--- src/rtl/blackjack_table_ctrl.sv ---
// blackjack_table_ctrl: multi-seat blackjack sequencer sitting between the
// user buttons and the deck. Runs shuffle, the two-round deal, seat play,
// the house draw rule and final scoring, and exports sums and results.
module blackjack_table_ctrl #(
  parameter int NUM_PLAYERS = 2,
  parameter int HAND_DEPTH  = 5,
  parameter int HOUSE_STAND = 17,
  parameter int BUST_LIMIT  = 21,
  parameter int SUM_W       = 6,
  parameter int SEAT_W      = (NUM_PLAYERS > 1) ? $clog2(NUM_PLAYERS) : 1
) (
  input  logic                         clk,
  input  logic                         rst,
  input  logic                         start,
  input  logic                         hit,
  input  logic                         stand,
  output logic                         shuffle_start,
  input  logic                         shuffle_ready,
  output logic                         card_start,
  input  logic                         card_ready,
  input  logic [3:0]                   card,
  input  logic                         card_overflow,
  output logic [SEAT_W-1:0]            active_seat,
  output logic [NUM_PLAYERS*SUM_W-1:0] player_sums,
  output logic [SUM_W-1:0]             house_sum,
  output logic [2*NUM_PLAYERS-1:0]     results,
  output logic                         await_input,
  output logic                         game_done,
  output logic                         error
);

  // Hand index NUM_PLAYERS is the house; seats occupy 0..NUM_PLAYERS-1.
  localparam int HANDS  = NUM_PLAYERS + 1;
  localparam int TGT_W  = $clog2(HANDS);
  localparam int CNT_W  = $clog2(HAND_DEPTH + 1);
  localparam int DEAL_W = $clog2(2 * HANDS + 1);
  localparam int AX     = SUM_W + 2;

  localparam logic [AX-1:0]     BUST_X    = AX'(BUST_LIMIT);
  localparam logic [AX-1:0]     STAND_X   = AX'(HOUSE_STAND);
  localparam logic [AX-1:0]     SAT_X     = AX'((1 << SUM_W) - 1);
  localparam logic [CNT_W-1:0]  DEPTH_C   = CNT_W'(HAND_DEPTH);
  localparam logic [SEAT_W-1:0] LAST_SEAT = SEAT_W'(NUM_PLAYERS - 1);
  localparam logic [TGT_W-1:0]  HOUSE_IDX = TGT_W'(NUM_PLAYERS);
  localparam logic [DEAL_W-1:0] DEAL_LAST = DEAL_W'(2 * HANDS);

  localparam logic [1:0] RES_WIN  = 2'b01;
  localparam logic [1:0] RES_LOSE = 2'b10;
  localparam logic [1:0] RES_PUSH = 2'b11;

  typedef enum logic [3:0] {
    SHUFFLE_REQ,
    SHUFFLE_WAIT,
    READY,
    DEAL,
    CARD_REQ,
    CARD_WAIT,
    CARD_ADD,
    PLAY_CHECK,
    PLAY_WAIT,
    HOUSE_CHECK,
    SCORE,
    DONE,
    ERROR
  } state_t;

  state_t state, next_state, ret_state;

  logic start_s1, start_s2, start_prev;
  logic hit_s1, hit_s2, hit_prev;
  logic stand_s1, stand_s2, stand_prev;
  logic start_edge, hit_edge, stand_edge;

  logic [SUM_W-1:0] hand_sum  [HANDS];
  logic [CNT_W-1:0] hand_cnt  [HANDS];
  logic [CNT_W-1:0] hand_soft [HANDS];

  logic [TGT_W-1:0]       tgt;
  logic [TGT_W-1:0]       deal_tgt;
  logic [DEAL_W-1:0]      deal_idx;
  logic [3:0]             card_q;
  logic                   seat_stood;
  logic [SEAT_W-1:0]      active_seat_q;
  logic [2*NUM_PLAYERS-1:0] results_q;
  logic                   shuffle_start_q;
  logic                   card_start_q;

  logic [TGT_W-1:0] active_idx;
  logic [AX-1:0]    card_val;
  logic [AX-1:0]    add_sum;
  logic [CNT_W-1:0] add_soft;
  logic             seat_done;
  logic             all_bust;
  logic             house_bust;
  logic             house_draw;

  assign start_edge = start_s2 & ~start_prev;
  assign hit_edge   = hit_s2 & ~hit_prev;
  assign stand_edge = stand_s2 & ~stand_prev;

  assign active_idx = TGT_W'(active_seat_q);
  assign seat_done  = ({2'b00, hand_sum[active_idx]} >= BUST_X) ||
                      (hand_cnt[active_idx] == DEPTH_C) || seat_stood;
  assign house_bust = {2'b00, hand_sum[NUM_PLAYERS]} > BUST_X;
  assign house_draw = ({2'b00, hand_sum[NUM_PLAYERS]} < STAND_X) &&
                      (hand_cnt[NUM_PLAYERS] < DEPTH_C);

  // Two-flop synchronisers and edge history for the three raw buttons.
  always_ff @(posedge clk or negedge rst) begin
    if (!rst) begin
      start_s1 <= 1'b0; start_s2 <= 1'b0; start_prev <= 1'b0;
      hit_s1   <= 1'b0; hit_s2   <= 1'b0; hit_prev   <= 1'b0;
      stand_s1 <= 1'b0; stand_s2 <= 1'b0; stand_prev <= 1'b0;
    end else begin
      start_s1 <= start; start_s2 <= start_s1; start_prev <= start_s2;
      hit_s1   <= hit;   hit_s2   <= hit_s1;   hit_prev   <= hit_s2;
      stand_s1 <= stand; stand_s2 <= stand_s1; stand_prev <= stand_s2;
    end
  end

  // Score the sampled card into the target hand, demoting one soft ace on overflow.
  always_comb begin
    card_val = '0;
    if (card_q == 4'd1)
      card_val = AX'(11);
    else if (card_q <= 4'd9)
      card_val = AX'(card_q);
    else
      card_val = AX'(10);
    add_soft = hand_soft[tgt] + CNT_W'(card_q == 4'd1);
    add_sum  = {2'b00, hand_sum[tgt]} + card_val;
    if ((add_sum > BUST_X) && (add_soft != '0)) begin
      add_sum  = add_sum - AX'(10);
      add_soft = add_soft - 1'b1;
    end
    if (add_sum > SAT_X)
      add_sum = SAT_X;
  end

  // True when every seat is over the bust limit, which lets the house skip drawing.
  always_comb begin
    all_bust = 1'b1;
    for (int i = 0; i < NUM_PLAYERS; i++)
      if ({2'b00, hand_sum[i]} <= BUST_X)
        all_bust = 1'b0;
  end

  // State register.
  always_ff @(posedge clk or negedge rst) begin
    if (!rst)
      state <= SHUFFLE_REQ;
    else
      state <= next_state;
  end

  // Next-state logic; card fetches return to whichever state launched them.
  always_comb begin
    next_state = state;
    case (state)
      SHUFFLE_REQ:  if (shuffle_start_q && !shuffle_ready) next_state = SHUFFLE_WAIT;
      SHUFFLE_WAIT: if (shuffle_ready) next_state = READY;
      READY:        if (start_edge) next_state = DEAL;
      DEAL:         next_state = (deal_idx == DEAL_LAST) ? PLAY_CHECK : CARD_REQ;
      CARD_REQ:     if (card_start_q && !card_ready) next_state = CARD_WAIT;
      CARD_WAIT:    if (card_ready) next_state = card_overflow ? ERROR : CARD_ADD;
      CARD_ADD:     next_state = ret_state;
      PLAY_CHECK: begin
        if (!seat_done)
          next_state = PLAY_WAIT;
        else if (active_seat_q == LAST_SEAT)
          next_state = HOUSE_CHECK;
      end
      PLAY_WAIT: begin
        if (stand_edge)
          next_state = PLAY_CHECK;
        else if (hit_edge)
          next_state = CARD_REQ;
      end
      HOUSE_CHECK: begin
        if (all_bust || !house_draw)
          next_state = SCORE;
        else
          next_state = CARD_REQ;
      end
      SCORE:        next_state = DONE;
      DONE, ERROR:  if (start_edge) next_state = SHUFFLE_REQ;
      default:      next_state = SHUFFLE_REQ;
    endcase
  end

  // Datapath: deck requests, hand bookkeeping, seat sequencing and scoring.
  always_ff @(posedge clk or negedge rst) begin
    if (!rst) begin
      shuffle_start_q <= 1'b0;
      card_start_q    <= 1'b0;
      ret_state       <= SHUFFLE_REQ;
      tgt             <= '0;
      deal_tgt        <= '0;
      deal_idx        <= '0;
      card_q          <= '0;
      seat_stood      <= 1'b0;
      active_seat_q   <= '0;
      results_q       <= '0;
      for (int i = 0; i < HANDS; i++) begin
        hand_sum[i]  <= '0;
        hand_cnt[i]  <= '0;
        hand_soft[i] <= '0;
      end
    end else begin
      shuffle_start_q <= (next_state == SHUFFLE_REQ);
      card_start_q    <= (next_state == CARD_REQ);
      case (state)
        READY: begin
          if (start_edge) begin
            results_q     <= '0;
            deal_idx      <= '0;
            deal_tgt      <= '0;
            active_seat_q <= '0;
            seat_stood    <= 1'b0;
            for (int i = 0; i < HANDS; i++) begin
              hand_sum[i]  <= '0;
              hand_cnt[i]  <= '0;
              hand_soft[i] <= '0;
            end
          end
        end
        DEAL: begin
          if (deal_idx == DEAL_LAST) begin
            active_seat_q <= '0;
          end else begin
            tgt       <= deal_tgt;
            ret_state <= DEAL;
            deal_idx  <= deal_idx + 1'b1;
            deal_tgt  <= (deal_tgt == HOUSE_IDX) ? '0 : deal_tgt + 1'b1;
          end
        end
        CARD_WAIT: begin
          if (card_ready) begin
            card_q <= card;
            if (card_overflow)
              results_q <= '0;
          end
        end
        CARD_ADD: begin
          hand_sum[tgt]  <= add_sum[SUM_W-1:0];
          hand_cnt[tgt]  <= hand_cnt[tgt] + 1'b1;
          hand_soft[tgt] <= add_soft;
        end
        PLAY_CHECK: begin
          if (seat_done) begin
            seat_stood <= 1'b0;
            if (active_seat_q != LAST_SEAT)
              active_seat_q <= active_seat_q + 1'b1;
          end
        end
        PLAY_WAIT: begin
          if (stand_edge) begin
            seat_stood <= 1'b1;
          end else if (hit_edge) begin
            tgt       <= active_idx;
            ret_state <= PLAY_CHECK;
          end
        end
        HOUSE_CHECK: begin
          tgt       <= HOUSE_IDX;
          ret_state <= HOUSE_CHECK;
        end
        SCORE: begin
          for (int i = 0; i < NUM_PLAYERS; i++) begin
            if ({2'b00, hand_sum[i]} > BUST_X)
              results_q[2*i +: 2] <= RES_LOSE;
            else if (house_bust)
              results_q[2*i +: 2] <= RES_WIN;
            else if (hand_sum[i] > hand_sum[NUM_PLAYERS])
              results_q[2*i +: 2] <= RES_WIN;
            else if (hand_sum[i] == hand_sum[NUM_PLAYERS])
              results_q[2*i +: 2] <= RES_PUSH;
            else
              results_q[2*i +: 2] <= RES_LOSE;
          end
        end
        ERROR: results_q <= '0;
        default: ;
      endcase
    end
  end

  genvar g;
  generate
    for (g = 0; g < NUM_PLAYERS; g++) begin : g_sums
      assign player_sums[g*SUM_W +: SUM_W] = hand_sum[g];
    end
  endgenerate

  assign house_sum     = hand_sum[NUM_PLAYERS];
  assign active_seat   = active_seat_q;
  assign results       = results_q;
  assign shuffle_start = shuffle_start_q;
  assign card_start    = card_start_q;
  assign await_input   = (state == PLAY_WAIT);
  assign game_done     = (state == DONE);
  assign error         = (state == ERROR);

endmodule

--- config.mk ---
export PLATFORM = asap7
export DESIGN_NAME = blackjack_table_ctrl
export DESIGN_NICKNAME = d
export VERILOG_FILES = /design/src/rtl/blackjack_table_ctrl.sv
export SDC_FILE = /design/constraint.sdc
export NUM_CORES = 1
export LEC_CHECK = 0
export BUFFER_PORTS_ARGS = -buffer_cell BUFx2_ASAP7_75t_R
export CORE_MARGIN = 1.5
export CORE_UTILIZATION = 35
export CORNER = WC
export CTS_CLUSTER_DIAMETER = 30
export DETAILED_ROUTE_END_ITERATION = 6
export GPL_TIMING_DRIVEN = 0
export PLACE_DENSITY = 0.52
export SYNTH_ARGS = -nofsm -noshare
export SYNTH_HDL_FRONTEND = slang
export SYNTH_SLANG_ARGS = --single-unit
--- constraint.sdc ---
# times in ps, capacitances in fF
create_clock -name clk -period 1380 [get_ports clk]
set_input_delay 0 -clock clk [delete_from_list [all_inputs] [get_ports clk]]
set_output_delay 0 -clock clk [all_outputs]
set_load 10 [all_outputs]
==> flow_metrics.tcl, run 1 <==
set metrics [dict create \
    grt_pass1_vias 5123 \
    final_util 0.419 \
    grt_pass1_wl_mm 2.79 \
    clock-sinks 72 \
    synth_compound_area_frac 0.270 \
    tightest_slew_ps 237 \
    start_kind "flip-flop" \
    setup_ws_ps 558 \
    synth_area_per_cell_um2 0.135 \
    cts_tree "built" \
    first_iter_violations 143 \
    skew_ps 7.00 \
    cp-end-kind "flip-flop" \
    fin_crit_sh 0.596 \
    tns_ps 0 \
    yosys.area_share.xor_xnor 0.0436 \
    power_density_nw_per_um2 4470 \
    syn_to_final_growth_pct 17.9 \
    synth_comb_area_leader "compound AO/OA/AOI/OAI gates" \
    placed_area_um2 83.3 \
    hp-class "in -> reg" \
    wl_m2_um 733 \
    maxCapViolations 0 \
    drt-total-wl_mm 1.80 \
    synthTopCellsByCount "DFFASRHQNx1 (72), INVx1 (64), AO21x1 (46), NAND2x1 (30), OR3x1 (29)" \
    fp.dieArea_um2 306 \
    required_ps 1437 \
    ant_nets 0 \
    ys_seq_elements 72 \
    hold_path_depth 4 \
    cts-root-buf "BUFx4" \
    fin_nets 707 \
    synth_cell_types 42 \
    ir_drop_mv 1.49 \
    top_layer "M5" \
    initial_core_util 0.356 \
    p_leak_nw 973 \
    final_layout_size_suffix_gt1_frac 0.340 \
    detailedPlace.worstSlack_ps 571 \
    clock_path_buffers 2 \
    crit_type "reg -> reg" \
    rsz0062_at_grt "false" \
    first_pass_iters 4 \
    grt_max_degree 30 \
    dr_wl_m3_um 917 \
    core_um2 207 \
    syn_area_um2 73.6 \
    clkTransAtPathRegs_ps 37 \
    setup_violations 0 \
    yosysSeqAreaShare 0.371 \
    rows 53 \
    synth_adder_area_share 0.0152 \
    track_usage 0.0727 \
    cts_buffers 9 \
    io_pins 40 \
    fp.dieH_um 17.5 \
    synth_flop_cell "DFFASRHQNx1" \
    async_flop_share 1.00 \
    num_antenna_cells 0 \
    vias_per_cell 7.01 \
    fin_cells 803 \
    relSlewSlack 0.260 \
    wl_m4_um 108 \
    fin_crit_ps 822 \
    post-route-drc-count 0 \
    dieWidth_um 17.5 \
    globalRoute.totalOverflow 0 \
    yosys.area_share.simple 0.222 \
    wl_per_cell_um 2.24 \
    yosysTopAreaCell "DFFASRHQNx1" \
    place_inst 764 \
    htreeDepth 3 \
    drv_slew 0 \
    fmax_mhz 1220 \
    gp_congestion 0.541 \
    hold_viol 0 \
    port_buffers 39 \
    synth_top_area_frac 0.371 \
    ys_warn_count 1 \
    yosysMostFrequentCell "DFFASRHQNx1" \
    dp_hpwl_mm 1.38 \
    power_uw 388 \
    reg2regPathDepth 11 \
    cp.arrival_ps 879 \
    synth_area_leaders "DFFASRHQNx1 (37%), AO21x1 (5.5%), OA21x2 (3.9%)" \
    status "finished, final reports clean" \
    holdWs_ps 6.80 \
    cp_max_fo 10 \
    fin_area_um2 86.8 \
    insertion_delay_ps 93 \
    netlist_instances 546 \
    num_vias 5631 \
]
kinds of logic (layout without fill, tap and decap cells):
family / Yosys count / count (layout)
fa+ha+maj: 8 / 8
xor+xnor: 20 / 20
buf+inv: 98 / 178
simple gates: 179 / 179
flops: 72 / 72
other cells: 1 / 72
compound gates: 168 / 168
worst max-delay path, cell delays in order (launching register included):
cell         delay, ps
DFFASRHQNx1        127
BUFx6f              51
OA211x2             63
OA21x2              41
BUFx3               34
FAx1               171
INVx1               70
OA21x2              53
AND2x2              31
OR4x1               63
AND3x1              50
OAI22x1             28
flip-flops by register name (all words and copies together) (netlist names), 2 cells and up:
register,flops
deal_tgt,2
results,4
tgt,2
ret_state,4
state,4
hand_cnt,9
deal_idx,3
hand_soft,9
player_sums,12
house_sum,6
card_q,4
power by group:
part           total (mW)  switching, mW  internal (mW)
Sequential         0.0700         0.0127         0.0572
Combinational       0.285          0.158          0.127
Clock              0.0328         0.0169         0.0159
path summary, 6_finish.rpt:
path,to,startpoint,slack (ps)
setup / recovery,player_sums[4]$_DFFE_PN0P_,tgt[0]$_DFFE_PN0P_,558
hold / removal,card_q[3]$_DFFE_PN0P_,card_ready,7
setup reg to reg,player_sums[4]$_DFFE_PN0P_,tgt[0]$_DFFE_PN0P_,558
hold reg to reg,start_prev$_DFF_PN0_,start_s2$_DFF_PN0_,67
max in group asynchronous,hand_soft[2]$_DFFE_PN0P_,rst,1202
min in group asynchronous,card_start$_DFF_PN0_,rst,12
area by class of cell:
cell class	count	area [µm²]
fill	1105	120
multi-input combinational	375	40.5
sequential	72	27.3
timing repair buffer	66	5.32
tie	72	3.15
tap	106	3.09
inverter	68	3.06
buffer	30	2.68
clock buffer	12	1.47
clock inverter	2	0.160
metal layers:
| metal | GRT usage | vias to the layer above |
|---|---|---|
| M3 | 0.152 | 249 |
| M4 | 0.0137 | 39 |
| M1 | - | 2129 |
| M6 | 0 | 0 |
| M7 | 0 | - |
| M2 | 0.169 | 3214 |
| M5 | 0.0189 | 0 |
cell usage in the layout, fill, tap and decap left out, types with 5 or more instances in the layout:
cell type    count
BUFx2           83
DFFASRHQNx1     72
TIEHIx1         72
INVx1           64
AO21x1          46
NAND2x1         30
OR3x1           29
AND2x2          28
OA21x2          28
NOR2x1          27
AND3x1          27
OAI21x1         21
OAI22x1         19
OA211x2         16
XNOR2x2         16
AND4x1          14
OR2x2            9
BUFx4            9
OR4x1            8
BUFx3            7
MAJx2            7
AO22x1           5
what timing repair did:
action,4_1_cts,5_1_grt
resized for setup,0,0
hold buffers,25,0
endpoints found under the hold margin,55,0
setup buffers,0,0
Note: power is estimated with default switching activity, not from simulation.
==> run 2: changes to the inputs <==
- clock period: 1380 -> 790 ps (I/O delays scaled with it)
==> run 2 against run 1 <==
Register-to-register slack got worse by 530 ps. Critical path depth is 2 higher. Clock-buffer cell count shrank 1. Non-clock buffer count rose by 8. Final cell count increased by 1.2%. Design area up 1.1%. Sequential power rose by 74%. First-iteration DRC count decreased by 22%. Worst setup slack worse by 530 ps. Combinational power is 78% higher. Global-route usage about the same. Fmax increased by 8.2%. Critical path type unchanged. Critical endpoint is now player_sums[8]$_DFFE_PN0P_. Largest cell class unchanged. Highest routed layer unchanged.
==> flow_metrics.tcl, run 2 (synthesis results as in run 1) <==
set metrics [dict create \
    skew_ps 6.67 \
    first_pass_iters 4 \
    holdWs_ps 5.97 \
    grtUsagem4 0.0151 \
    fin_area_um2 87.7 \
    wl_per_cell_um 2.23 \
    required_ps 878 \
    globalRoute.totalOverflow 0 \
    fp.dieArea_um2 306 \
    grt_pass1_vias 5195 \
    track_usage 0.0726 \
    tns_ps 0 \
    setup_violations 0 \
    crit_type "reg -> reg" \
    port_buffers 39 \
    ant_nets 0 \
    rows 53 \
    dp_hpwl_mm 1.39 \
    clock-sinks 72 \
    cp_max_fo 7 \
    initial_core_util 0.356 \
    start_kind "flip-flop" \
    tightest_slew_ps 163 \
    cp.arrival_ps 847 \
    hold_path_depth 4 \
    io_pins 40 \
    gp_congestion 0.547 \
    hold_viol 0 \
    layout_commonest_cell "BUFx2" \
    htreeDepth 3 \
    setup_ws_ps 30.5 \
    clkTransAtPathRegs_ps 38 \
    cp-end-kind "flip-flop" \
    relSlewSlack 0.489 \
    reg2regPathDepth 13 \
    dieWidth_um 17.5 \
    num_antenna_cells 0 \
    fin_crit_ps 760 \
    clock_path_buffers 2 \
    ir_drop_mv 2.57 \
    layout_common_cells "BUFx2 (91), DFFASRHQNx1 (72), TIEHIx1 (72)" \
    hp-class "in -> reg" \
    cts-root-buf "BUFx4" \
    fin_crit_sh 0.961 \
    fmax_mhz 1320 \
    insertion_delay_ps 94 \
    cts_buffers 9 \
    use_m2 0.163 \
    drv_slew 0 \
    final_layout_size_suffix_gt1_frac 0.352 \
    rsz0062_at_grt "false" \
    fin_nets 715 \
    use_m3 0.158 \
    grt.busiest_layer "M2" \
    cp_cell_sequence "BUFx6f -> OA211x2 -> OA21x2 -> BUFx3 -> FAx1 -> INVx1 -> OA21x2 -> OA31x2 -> XOR2x2 -> OA211x2 -> OR5x1 -> AO21x1 -> AO21x2" \
    fp.dieH_um 17.5 \
    cts_tree "built" \
    grt_pass1_wl_mm 2.79 \
    p_leak_nw 985 \
    grt_max_degree 30 \
    num_vias 5744 \
    status "finished, final reports clean" \
    drt-total-wl_mm 1.81 \
    maxCapViolations 0 \
    placed_area_um2 83.3 \
    syn_to_final_growth_pct 19.1 \
    core_um2 207 \
    power_density_nw_per_um2 7810 \
    critical_path.slowest_cell "DFFASRHQNx1" \
    first_iter_violations 112 \
    post-route-drc-count 0 \
    vias_per_cell 7.07 \
    largest_reg_flops 12 \
    detailedPlace.worstSlack_ps -19.3 \
    slowest_delay_ps 127 \
]
==> run 2: routing by layer <==
metal	vias to the layer above	routed length [µm]
M1	2147	-
M2	3267	683
M3	289	964
M4	41	130
M5	0	31
M6	0	0
M7	-	0
==> run 2: worst paths after layout <==
kind / end / start / slack [ps]
worst max-delay path: player_sums[8]$_DFFE_PN0P_ / tgt[0]$_DFFE_PN0P_ / 30
max in group asynchronous: house_sum[2]$_DFFE_PN0P_ / rst / 656
min in group asynchronous: state[0]$_DFF_PN0_ / rst / 12
worst max register to register: player_sums[8]$_DFFE_PN0P_ / tgt[0]$_DFFE_PN0P_ / 30
worst min-delay path: card_q[1]$_DFFE_PN0P_ / card_ready / 6
worst min register to register: start_s2$_DFF_PN0_ / start_s1$_DFF_PN0_ / 67
==> run 2: worst max-delay path: cells and delay by family, from the launching register on <==
family | cells | cell delay, ps
AND/OR/NAND/NOR | 1 | 73
buffers and inverters | 3 | 115
flip-flops | 1 | 127
AO/OA/AOI/OAI | 7 | 332
adder cells (fa/ha/maj) | 1 | 48
XOR/XNOR | 1 | 54
==> run 2: power by group <==
group	leakage [nW]	internal, mW	switching, mW	total (mW)
sequential	147	0.0998	0.0224	0.122
clock	27.6	0.0240	0.0326	0.0566
combinational	811	0.228	0.277	0.506
==> run 2: area by class of cell <==
cell class                      count  area [µm²]
Fill cell                        1065         119
Multi-Input combinational cell    375        40.6
Sequential cell                    72        27.3
Timing Repair Buffer               74        5.98
Tie cell                           72        3.15
Tap cell                          106        3.09
Inverter                           68        3.08
Buffer                             30        2.68
Clock buffer                       11        1.20
Clock inverter                      5       0.671
==> run 2: timing repair <==
item                                   CTS  global route
setup buffers                            1             4
hold buffers                            25             3
resized for setup                        0             1
setup endpoints to repair               15            18
endpoints found under the hold margin   84             3
pin swaps                                1             2
==> run 2: per-stage QoR <==
stage / util / power, mW / std cells
after floorplan: - / 0.550 / 617
after global placement: 0.399 / 0.615 / 762
after detailed placement: 0.402 / 0.618 / 764
after CTS: 0.421 / 0.680 / 806
after global routing: 0.423 / 0.713 / 813
final: 0.423 / 0.685 / 813
==> run 3: changes to the inputs <==
- CORE_MARGIN: 1.5 -> 3
==> run 3 against run 2 <==
Hold slack better by 0.83 ps. Wire length grew 4.9%. Clock-buffer cell count unchanged. First-iteration DRC count is 21% higher. Sequential power barely moved. Global-route usage shrank 1.8 points. Sequential share of layout area rose by 0.21 points. Fmax fell by 0.55%. Sequential cell count stayed put. Power decreased by 0.23%. Via count increased by 0.16%. Critical endpoint is now house_sum[4]$_DFFE_PN0P_. Largest cell class unchanged.
==> flow_metrics.tcl, run 3 (synthesis results as in run 1) <==
set metrics [dict create \
    syn_to_final_growth_pct 18.3 \
    layout_common_cells "BUFx2 (87), DFFASRHQNx1 (72), TIEHIx1 (72)" \
    power_uw 683 \
    port_buffers 39 \
    grt_pass1_vias 5218 \
    io_pins 40 \
    fin_nets 712 \
    cp-end-kind "flip-flop" \
    ir_drop_mv 2.98 \
    p_leak_nw 980 \
    gp_congestion 0.545 \
    post-route-drc-count 0 \
    core_um2 203 \
    dieWidth_um 20.5 \
    skew_ps 6.81 \
    detailedPlace.worstSlack_ps -11.2 \
    hp-class "in -> reg" \
    relSlewSlack 0.504 \
    cp_cell_sequence "BUFx6f -> AND3x1 -> OA21x2 -> BUFx3 -> FAx1 -> INVx1 -> OA21x2 -> OA31x2 -> AO21x1 -> NAND2x1 -> OR4x1 -> AND3x1 -> OAI22x1" \
    track_usage 0.0543 \
    fin_crit_ps 764 \
    cts_tree "built" \
    holdWs_ps 6.80 \
    cp.arrival_ps 820 \
    fp.dieArea_um2 420 \
    clock-sinks 72 \
    fillers 1047 \
    fmax_mhz 1310 \
    status "finished, final reports clean" \
    num_antenna_cells 0 \
    rows 52 \
    fp.dieH_um 20.5 \
    fin_crit_sh 0.967 \
    drv_slew 0 \
    final_layout_size_suffix_gt1_frac 0.347 \
    first_pass_iters 3 \
    htreeDepth 3 \
    initial_core_util 0.362 \
    rsz0062_at_grt "false" \
    crit_type "reg -> reg" \
    cts-root-buf "BUFx4" \
    wl_per_cell_um 2.35 \
    start_kind "flip-flop" \
    cp_max_fo 7 \
    insertion_delay_ps 94 \
    first_iter_violations 136 \
    slowest_delay_ps 120 \
    critical_path.slowest_cell "DFFASRHQNx1" \
    largest_reg_flops 12 \
    maxCapViolations 0 \
    power_density_nw_per_um2 7840 \
    setup_violations 0 \
    ant_nets 0 \
    cts_buffers 9 \
    dp_hpwl_mm 1.48 \
    vias_per_cell 7.13 \
    num_vias 5753 \
    grt_pass1_wl_mm 2.87 \
    clock_path_buffers 2 \
    hold_viol 0 \
    setup_ws_ps 26.3 \
    grt_max_degree 29 \
    tightest_slew_ps 159 \
    globalRoute.totalOverflow 0 \
    drt-total-wl_mm 1.90 \
    clkTransAtPathRegs_ps 38 \
    required_ps 847 \
    layout_commonest_cell "BUFx2" \
    final_util 0.429 \
]
[run 3: cell types whose count changed in the layout (fill, tap and decap cells not counted)]
cell / before / now
BUFx3: 7 / 8
INVx3: 1 / 2
AO21x2: 5 / 4
AO21x1: 45 / 46
BUFx2: 91 / 87
CKINVDCx5p33: 1 / 0
BUFx8: 0 / 1
BUFx6f: 4 / 3
INVx4: 3 / 2
[run 3: cell type report]
| cell class | count | area [µm²] | area share |
|---|---|---|---|
| Inverter | 68 | 3.08 | 0.0353 |
| Timing Repair Buffer | 71 | 5.70 | 0.0654 |
| Sequential cell | 72 | 27.3 | 0.313 |
| Tap cell | 104 | 3.03 | 0.0348 |
| Multi-Input combinational cell | 375 | 40.5 | 0.465 |
| Clock inverter | 4 | 0.335 | 0.00385 |
| Buffer | 30 | 2.68 | 0.0308 |
| Clock buffer | 11 | 1.30 | 0.0149 |
| Tie cell | 72 | 3.15 | 0.0362 |
[run 3: worst max-delay path, delay by kind of cell (launching register included)]
family / cells / cell delay, ps
AND/OR/NAND/NOR: 4 / 222
buffers and inverters: 3 / 108
flip-flops: 1 / 120
adder cells (fa/ha/maj): 1 / 39
AO/OA/AOI/OAI: 5 / 233
[run 3: final timing paths]
kind | startpoint | cells past startpoint | slack, ps | to
setup / recovery | tgt[0]$_DFFE_PN0P_ | 13 | 26 | house_sum[4]$_DFFE_PN0P_
hold / removal | card_ready | 4 | 7 | card_q[2]$_DFFE_PN0P_
setup reg to reg | tgt[0]$_DFFE_PN0P_ | 13 | 26 | house_sum[4]$_DFFE_PN0P_
hold reg to reg | hit_s1$_DFF_PN0_ | 1 | 65 | hit_s2$_DFF_PN0_
max in group asynchronous | rst | 6 | 652 | results[3]$_DFFE_PN0P_
min in group asynchronous | rst | 5 | 14 | hand_soft[4]$_DFFE_PN0P_
[run 3: per-stage QoR]
step	instances	area (µm²)	setup TNS (ps)
final	807	87.1	0
after global routing	807	87.1	0
after CTS	803	86.8	0
after detailed placement	762	83.3	-102
after global placement	760	82.6	-197
after floorplan	617	76.7	0
[run 3: layer usage]
| metal | track usage | vias to the layer above | routed length, µm |
|---|---|---|---|
| M1 | - | 2140 | - |
| M2 | 0.120 | 3293 | 746 |
| M3 | 0.114 | 276 | 966 |
| M4 | 0.0133 | 44 | 140 |
| M5 | 0.0138 | 0 | 46 |
| M6 | 0 | 0 | 0 |
| M7 | 0 | - | 0 |
[run 3: report_power, final]
part	leakage (nW)	total [mW]	switching (mW)	internal [mW]
clock	27.7	0.0565	0.0310	0.0255
sequential	147	0.122	0.0224	0.0999
combinational	805	0.504	0.278	0.226
total	980	0.683	0.331	0.351
[run 3: repair_timing]
| action | 4_1_cts | 5_1_grt |
|---|---|---|
| pin swaps | 1 | 1 |
| gates resized for setup | 0 | 0 |
| endpoints found under the setup margin | 12 | 12 |
| hold buffers | 25 | 0 |
| setup buffers | 1 | 4 |
| gates cloned | 0 | 0 |
| hold endpoints to repair | 84 | 0 |
